$ cat src/rtl/pausable_clock_sequencer_if.sv
// Control/status bundle between the CSR-side master and the pausable clock sequencer.
interface pausable_clock_sequencer_if #(
  parameter int RATE_COUNTER_WIDTH = 16,
  parameter int NUM_PAUSE_REQ      = 2
);
  logic                          clk_en_i;
  logic                          start_i;
  logic                          stop_i;
  logic [RATE_COUNTER_WIDTH-1:0] half_rate_i;
  logic                          starting_polarity_i;
  logic [NUM_PAUSE_REQ-1:0]      pause_req_i;
  logic [NUM_PAUSE_REQ-1:0]      pause_polarity_i;
  logic [NUM_PAUSE_REQ-1:0]      pause_grant_o;
  logic                          generation_en_o;
  logic                          init_o;
  logic                          starting_polarity_o;
  logic                          locked_o;
  logic                          quarter_toggle_event_o;
  logic                          half_toggle_event_o;
  logic                          pause_en_o;
  logic                          pause_polarity_o;
  logic                          busy_o;

  modport master (
    output clk_en_i, start_i, stop_i, half_rate_i, starting_polarity_i,
           pause_req_i, pause_polarity_i,
    input  pause_grant_o, generation_en_o, init_o, starting_polarity_o, locked_o,
           quarter_toggle_event_o, half_toggle_event_o, pause_en_o, pause_polarity_o,
           busy_o
  );

  modport slave (
    input  clk_en_i, start_i, stop_i, half_rate_i, starting_polarity_i,
           pause_req_i, pause_polarity_i,
    output pause_grant_o, generation_en_o, init_o, starting_polarity_o, locked_o,
           quarter_toggle_event_o, half_toggle_event_o, pause_en_o, pause_polarity_o,
           busy_o
  );
endinterface

$ cat src/rtl/pausable_clock_sequencer.sv
// Start/rate/lock/stop sequencing and pause arbitration for one pausable_clock instance.
// Define CLKS_ALOT_PAUSE_ROUND_ROBIN_EN for round-robin pause arbitration (default: fixed priority).
module pausable_clock_sequencer #(
  parameter int RATE_COUNTER_WIDTH = 16,
  parameter int LOCK_CYCLES        = 4,
  parameter int NUM_PAUSE_REQ      = 2
) (
  input  logic                     clk,
  input  logic                     arst_n,
  pausable_clock_sequencer_if.slave bus
);

  localparam int RCW = RATE_COUNTER_WIDTH;
  localparam int N   = NUM_PAUSE_REQ;
  localparam int PW  = (N > 1) ? $clog2(N) : 1;

  typedef enum logic [2:0] {
    S_IDLE,
    S_INIT,
    S_RUN,
    S_LOCKED,
    S_DRAIN
  } state_t;

  state_t         state;
  logic [RCW-1:0] rate;
  logic [RCW-1:0] count;
  logic           phase;
  logic [7:0]     lock_cnt;
  logic           pol_q;
  logic           gen_en;
  logic           init_pulse;
  logic           locked;
  logic           quarter_evt;
  logic           half_evt;
  logic [N-1:0]   grant;
  logic           pause_en;
  logic           pause_pol;
  logic           busy;
  logic [N-1:0]   next_grant;
  logic [PW-1:0]  prio_base;

  // A rate below 2 cannot produce distinct quarter and half events.
  function automatic logic [RCW-1:0] clamp_rate(input logic [RCW-1:0] r);
    return (r < RCW'(2)) ? RCW'(2) : r;
  endfunction

  function automatic logic [N-1:0] pick_winner(input logic [N-1:0] req,
                                               input logic [PW-1:0] base);
    logic [N-1:0] g;
    logic         found;
    int           idx;
    g     = '0;
    found = 1'b0;
    for (int k = 0; k < N; k++) begin
      idx = (int'(base) + k) % N;
      if (!found && req[idx]) begin
        g[idx] = 1'b1;
        found  = 1'b1;
      end
    end
    return g;
  endfunction

`ifdef CLKS_ALOT_PAUSE_ROUND_ROBIN_EN
  logic [PW-1:0] rr_ptr;

  function automatic logic [PW-1:0] ptr_after(input logic [N-1:0] g);
    logic [PW-1:0] p;
    p = '0;
    for (int k = 0; k < N; k++) begin
      if (g[k]) p = PW'((k + 1) % N);
    end
    return p;
  endfunction

  assign prio_base = rr_ptr;
`else
  assign prio_base = '0;
`endif

  // The current holder keeps its grant for as long as it keeps requesting.
  always_comb begin
    next_grant = grant;
    if (!(|(grant & bus.pause_req_i))) next_grant = pick_winner(bus.pause_req_i, prio_base);
  end

  always_ff @(posedge clk or negedge arst_n) begin
    if (!arst_n) begin
      state       <= S_IDLE;
      rate        <= '0;
      count       <= '0;
      phase       <= 1'b0;
      lock_cnt    <= '0;
      pol_q       <= 1'b0;
      gen_en      <= 1'b0;
      init_pulse  <= 1'b0;
      locked      <= 1'b0;
      quarter_evt <= 1'b0;
      half_evt    <= 1'b0;
      grant       <= '0;
      pause_en    <= 1'b0;
      pause_pol   <= 1'b0;
      busy        <= 1'b0;
`ifdef CLKS_ALOT_PAUSE_ROUND_ROBIN_EN
      rr_ptr      <= '0;
`endif
    end else if (!bus.clk_en_i) begin
      init_pulse  <= 1'b0;
      quarter_evt <= 1'b0;
      half_evt    <= 1'b0;
    end else begin
      init_pulse  <= 1'b0;
      quarter_evt <= 1'b0;
      half_evt    <= 1'b0;
      unique case (state)
        S_IDLE: begin
          if (bus.start_i) begin
            state      <= S_INIT;
            rate       <= clamp_rate(bus.half_rate_i);
            pol_q      <= bus.starting_polarity_i;
            init_pulse <= 1'b1;
            busy       <= 1'b1;
            lock_cnt   <= '0;
          end
        end
        S_INIT: begin
          state  <= S_RUN;
          gen_en <= 1'b1;
          count  <= rate - RCW'(1);
          phase  <= pol_q;
        end
        S_RUN, S_LOCKED, S_DRAIN: begin
          if (!gen_en) begin
            // Drain already parked the clock at its idle level.
            state <= S_IDLE;
            busy  <= 1'b0;
          end else begin
            if (count == '0) begin
              count       <= rate - RCW'(1);
              half_evt    <= 1'b1;
              quarter_evt <= 1'b1;
              phase       <= ~phase;
              if (state == S_RUN) begin
                if (lock_cnt == 8'(LOCK_CYCLES - 1)) begin
                  state  <= S_LOCKED;
                  locked <= 1'b1;
                end else begin
                  lock_cnt <= lock_cnt + 8'd1;
                end
              end else if (state == S_LOCKED) begin
                grant     <= next_grant;
                pause_en  <= |next_grant;
                pause_pol <= |(next_grant & bus.pause_polarity_i);
`ifdef CLKS_ALOT_PAUSE_ROUND_ROBIN_EN
                if ((next_grant != grant) && (|next_grant)) rr_ptr <= ptr_after(next_grant);
`endif
              end else begin
                grant     <= '0;
                pause_en  <= 1'b0;
                pause_pol <= 1'b0;
                if (~phase == pol_q) gen_en <= 1'b0;
              end
            end else begin
              count <= count - RCW'(1);
              if (count == (rate >> 1)) quarter_evt <= 1'b1;
            end
            // Stop overrides any lock transition taken on the same edge.
            if (bus.stop_i && (state != S_DRAIN)) begin
              state  <= S_DRAIN;
              locked <= 1'b0;
            end
          end
        end
        default: state <= S_IDLE;
      endcase
    end
  end

  assign bus.generation_en_o        = gen_en;
  assign bus.init_o                 = init_pulse;
  assign bus.starting_polarity_o    = pol_q;
  assign bus.locked_o               = locked;
  assign bus.quarter_toggle_event_o = quarter_evt;
  assign bus.half_toggle_event_o    = half_evt;
  assign bus.pause_grant_o          = grant;
  assign bus.pause_en_o             = pause_en;
  assign bus.pause_polarity_o       = pause_pol;
  assign bus.busy_o                 = busy;

endmodule

$ cat src/flat_wrapper.sv
// flat-port wrapper written by rule: the top's interface ports become plain ports
module pausable_clock_sequencer_flat 
#(
  parameter int RATE_COUNTER_WIDTH = 16,
  parameter int LOCK_CYCLES        = 4,
  parameter int NUM_PAUSE_REQ      = 2
)
  (clk, arst_n, bus_clk_en_i, bus_start_i, bus_stop_i, bus_half_rate_i, bus_starting_polarity_i, bus_pause_req_i, bus_pause_polarity_i, bus_pause_grant_o, bus_generation_en_o, bus_init_o, bus_starting_polarity_o, bus_locked_o, bus_quarter_toggle_event_o, bus_half_toggle_event_o, bus_pause_en_o, bus_pause_polarity_o, bus_busy_o);
  pausable_clock_sequencer_if #(.RATE_COUNTER_WIDTH(RATE_COUNTER_WIDTH), .NUM_PAUSE_REQ(NUM_PAUSE_REQ)) bus_i ();
  input  logic clk;
  input  logic arst_n;
  input wire logic [$bits(bus_i.clk_en_i)-1:0] bus_clk_en_i;
  input wire logic [$bits(bus_i.start_i)-1:0] bus_start_i;
  input wire logic [$bits(bus_i.stop_i)-1:0] bus_stop_i;
  input wire logic [$bits(bus_i.half_rate_i)-1:0] bus_half_rate_i;
  input wire logic [$bits(bus_i.starting_polarity_i)-1:0] bus_starting_polarity_i;
  input wire logic [$bits(bus_i.pause_req_i)-1:0] bus_pause_req_i;
  input wire logic [$bits(bus_i.pause_polarity_i)-1:0] bus_pause_polarity_i;
  output wire logic [$bits(bus_i.pause_grant_o)-1:0] bus_pause_grant_o;
  output wire logic [$bits(bus_i.generation_en_o)-1:0] bus_generation_en_o;
  output wire logic [$bits(bus_i.init_o)-1:0] bus_init_o;
  output wire logic [$bits(bus_i.starting_polarity_o)-1:0] bus_starting_polarity_o;
  output wire logic [$bits(bus_i.locked_o)-1:0] bus_locked_o;
  output wire logic [$bits(bus_i.quarter_toggle_event_o)-1:0] bus_quarter_toggle_event_o;
  output wire logic [$bits(bus_i.half_toggle_event_o)-1:0] bus_half_toggle_event_o;
  output wire logic [$bits(bus_i.pause_en_o)-1:0] bus_pause_en_o;
  output wire logic [$bits(bus_i.pause_polarity_o)-1:0] bus_pause_polarity_o;
  output wire logic [$bits(bus_i.busy_o)-1:0] bus_busy_o;
  assign bus_i.clk_en_i = bus_clk_en_i;
  assign bus_i.start_i = bus_start_i;
  assign bus_i.stop_i = bus_stop_i;
  assign bus_i.half_rate_i = bus_half_rate_i;
  assign bus_i.starting_polarity_i = bus_starting_polarity_i;
  assign bus_i.pause_req_i = bus_pause_req_i;
  assign bus_i.pause_polarity_i = bus_pause_polarity_i;
  assign bus_pause_grant_o = bus_i.pause_grant_o;
  assign bus_generation_en_o = bus_i.generation_en_o;
  assign bus_init_o = bus_i.init_o;
  assign bus_starting_polarity_o = bus_i.starting_polarity_o;
  assign bus_locked_o = bus_i.locked_o;
  assign bus_quarter_toggle_event_o = bus_i.quarter_toggle_event_o;
  assign bus_half_toggle_event_o = bus_i.half_toggle_event_o;
  assign bus_pause_en_o = bus_i.pause_en_o;
  assign bus_pause_polarity_o = bus_i.pause_polarity_o;
  assign bus_busy_o = bus_i.busy_o;
  pausable_clock_sequencer #(.RATE_COUNTER_WIDTH(RATE_COUNTER_WIDTH), .LOCK_CYCLES(LOCK_CYCLES), .NUM_PAUSE_REQ(NUM_PAUSE_REQ)) u_core (.clk(clk), .arst_n(arst_n), .bus(bus_i));
endmodule
$ cat config.mk
export PLATFORM = asap7
export DESIGN_NAME = pausable_clock_sequencer_flat
export DESIGN_NICKNAME = d
export VERILOG_FILES = /design/src/rtl/pausable_clock_sequencer_if.sv /design/src/rtl/pausable_clock_sequencer.sv /design/src/flat_wrapper.sv
export SDC_FILE = /design/constraint.sdc
export NUM_CORES = 1
export LEC_CHECK = 0
export BUFFER_PORTS_ARGS = -buffer_cell BUFx2_ASAP7_75t_R
export CORE_ASPECT_RATIO = 1.2
export CORE_UTILIZATION = 50
export CORNER = TC
export CTS_CLUSTER_SIZE = 24
export DETAILED_ROUTE_END_ITERATION = 16
export GPL_TIMING_DRIVEN = 0
export PLACE_DENSITY = 0.73
export SETUP_SLACK_MARGIN = 15.0
export SLEW_MARGIN = 20
export SYNTH_ARGS = -nofsm -noshare
export SYNTH_HDL_FRONTEND = slang
export SYNTH_SLANG_ARGS = --single-unit
$ cat constraint.sdc
# times in ps, capacitances in fF
create_clock -name clk -period 507 [get_ports clk]
set_input_delay 50.7 -clock clk [delete_from_list [all_inputs] [get_ports clk]]
set_output_delay 50.7 -clock clk [all_outputs]
set_load 1 [all_outputs]
==> metrics.csv <==
metric;value;unit
area grow syn2layout;15.63;%
cell area after placement;65.25;sq um
R2R Path Start;u_core.state[2];
WL per Instance;2.124;microns
Synth cell types;43;
Max Cap Viol;0;
Post-Layout Cell Count;613;
share of layout cells above drive strength 1;30.74;%
Clk Latency, worst-skew pair;62;ps
most area-consuming cells after synthesis;DFFASRHQNx1 (36%), XNOR2x2 (5.0%), AO21x1 (4.7%);
I/O Pins;37;
Seq/Total Area, Yosys;36.06;%
Layout Nets;552;
Yosys reg bits;55;
Peak Freq;2773;MHz
drt pass-1 iters;4;
Final WS setup;146.4;ps
Overflow after GRT;0;
TritonCTS Sinks;55;
Avg Cell Area, Syn;0.1354;sq um
Total Power;0.8030;mW
postcts setup bufs;0;
Core ar.;113.5;sq um
Vias;4500;
CP max FO;10;
WP data required;551;ps
unrepaired setup endpoints after global routing;no;
full die area;162.8;sq um
worst slack, placed;162.1;ps
final hold viol count;0;
Final setup viols;0;
Antenna Violating Nets Remaining;0;
Via density;7.341;
Worst Tran Pin Value;122.0;ps
reg2reg path depth;6;
worst setup path class;register to register;
GPL Wtd Cong;0.5635;
maximum root-to-sink buffer count;2;
commonest cells after routing, fill and taps aside;DFFASRHQNx1 (55), TIEHIx1 (55), BUFx2 (50), INVx1 (46), AO21x1 (31);
post-DP HPWL;980.8;microns
first-pass GRT wire length;2068;microns
Initial Util;50.96;%
Max Slew Vio Count;0;
Post-Syn Area;57.82;sq um
final core utilization;58.92;%
chip height;13.78;microns
status;completed;
element type at the critical path start;register;
Placed Cells incl. Taps;602;
fin crit share;71.12;%
type of the worst min-delay path;input pin to async pin;
top cell type's share of synthesized area;36.06;%
Rows;43;
minimum clock period;360.6;ps
port bufs;35;
DR DRC count;0;
Synth area leader;DFFASRHQNx1;
final instance area;66.86;sq um
CTS tree;built;
Layout Skew;6.072;ps
diode count;0;
CTS Buf Count;5;
Setup TNS;0;ps
reg2reg setup slack;146;ps
Yosys warnings;1;
CP Data Arrival Time;405;ps
Mapped Cells;427;
root buf cell;BUFx4;
Pleak;46.40;nW
VDD IR max;4.134;mV
worst hold slack;2.775;ps
capture point of the worst reg-to-reg path;u_core.count[12];
Pwr per Cell Area;12010;nW/um^2
largest net degree at the start of global routing;56;
number of global-route vias before repair;4188;
CP endpoint kind;register;
Reg clk slew, reported paths;32;ps
Post-Route WL;1302;microns
die width;11.82;microns
GRT Util Overall;9.972;%
H-tree Lvls;2;
relative slew slack;61.88;%
DR iter-0 viols;155;
[final cells by class]
type / count / area [sq um]
Buffer: 28 / 2.770
Sequential cell: 55 / 20.85
Multi-Input combinational cell: 295 / 32.03
Fill cell: 655 / 46.61
Clock buffer: 7 / 0.8894
Tie cell: 55 / 2.406
Inverter: 48 / 2.129
Clock inverter: 1 / 0.07290
Timing Repair Buffer: 38 / 3.208
Tap cell: 86 / 2.508
[cell usage after synthesis (all sizes together)]
library cell  instances
OR4                  20
OR5                   6
OAI22                 6
NAND2                22
AND5                 13
AND4                 24
AOI22                 5
OA22                  2
AO32                  5
OA222                 1
INV                  48
DFFASRHQN            55
AOI211                2
NAND3                 2
XNOR2                18
AO21                 32
OAI21                 4
BUF                  28
OA211                18
AOI221                1
NOR3                  1
NOR2                 13
OR2                   4
AO221                 2
XOR2                  1
AO211                 2
AND3                 25
AO22                  2
OA21                 12
AO31                  1
AOI21                15
AND2                 21
OR3                  15
TIEHI                 1
[what timing repair did]
| action | in CTS | in global routing |
|---|---|---|
| hold buffers | 0 | 1 |
| endpoints found under the hold margin | 0 | 9 |
| resized for setup | 0 | 0 |
[state kept, by name, summed over array words and instances, names as in the netlist]
register / count
u_core.bus.busy_o: 1
u_core.bus.starting_polarity_o: 1
u_core.bus.half_toggle_event_o: 1
u_core.rate: 16
u_core.bus.pause_polarity_o: 1
u_core.count: 16
u_core.phase: 1
u_core.bus.quarter_toggle_event_o: 1
u_core.bus.pause_en_o: 1
u_core.state: 3
u_core.bus.locked_o: 1
u_core.bus.generation_en_o: 1
u_core.bus.init_o: 1
u_core.lock_cnt: 8
u_core.bus.pause_grant_o: 2
[layer usage]
layer,GRT usage (%),share of wire [%],wire length (microns),up-vias
M7,0,0,0,-
M6,0,0,0,0
M5,2.736,2.6,34,0
M4,2.176,8.1,106,37
M3,22.35,54,707,271
M2,20.91,35,453,2491
M1,-,-,-,1701
[worst max-delay path: stages, from the launching register on]
cell and delay [ps]:
DFFASRHQNx1 81, BUFx2 45, NAND2x1 22, AOI221x1 63, BUFx2 58, NAND2x1 35, OA211x2 35
[worst max path at each step]
stage / slack, ps / endpoint / from
2_1_floorplan: 212 / u_core.count[7] / u_core.count[5]
3_3_place_gp: 165 / u_core.count[12] / u_core.state[2]
3_5_place_dp: 162 / u_core.count[8] / u_core.state[2]
4_1_cts: 157 / u_core.count[8] / u_core.state[2]
5_1_grt: 144 / u_core.count[12] / u_core.state[2]
6_report: 146 / u_core.count[12] / u_core.state[2]
[power breakdown]
group	leakage, nW	switching, mW	total, mW	internal, mW
logic	36.0	0.248	0.480	0.232
registers	9.14	0.0637	0.248	0.184
clock network	1.22	0.0419	0.0756	0.0337
total	46.4	0.353	0.803	0.450
[cell families (layout without fill, tap and decap cells)]
logic type / count (synthesis) / after routing / synth area share [%]
xor+xnor: 19 / 19 / 5.270
flops: 55 / 55 / 36.06
other cells: 1 / 55 / 0.07564
buf+inv: 76 / 122 / 8.472
simple gates: 166 / 166 / 27.96
compound gates: 110 / 110 / 22.16
Power figures use the tool's default switching activity.
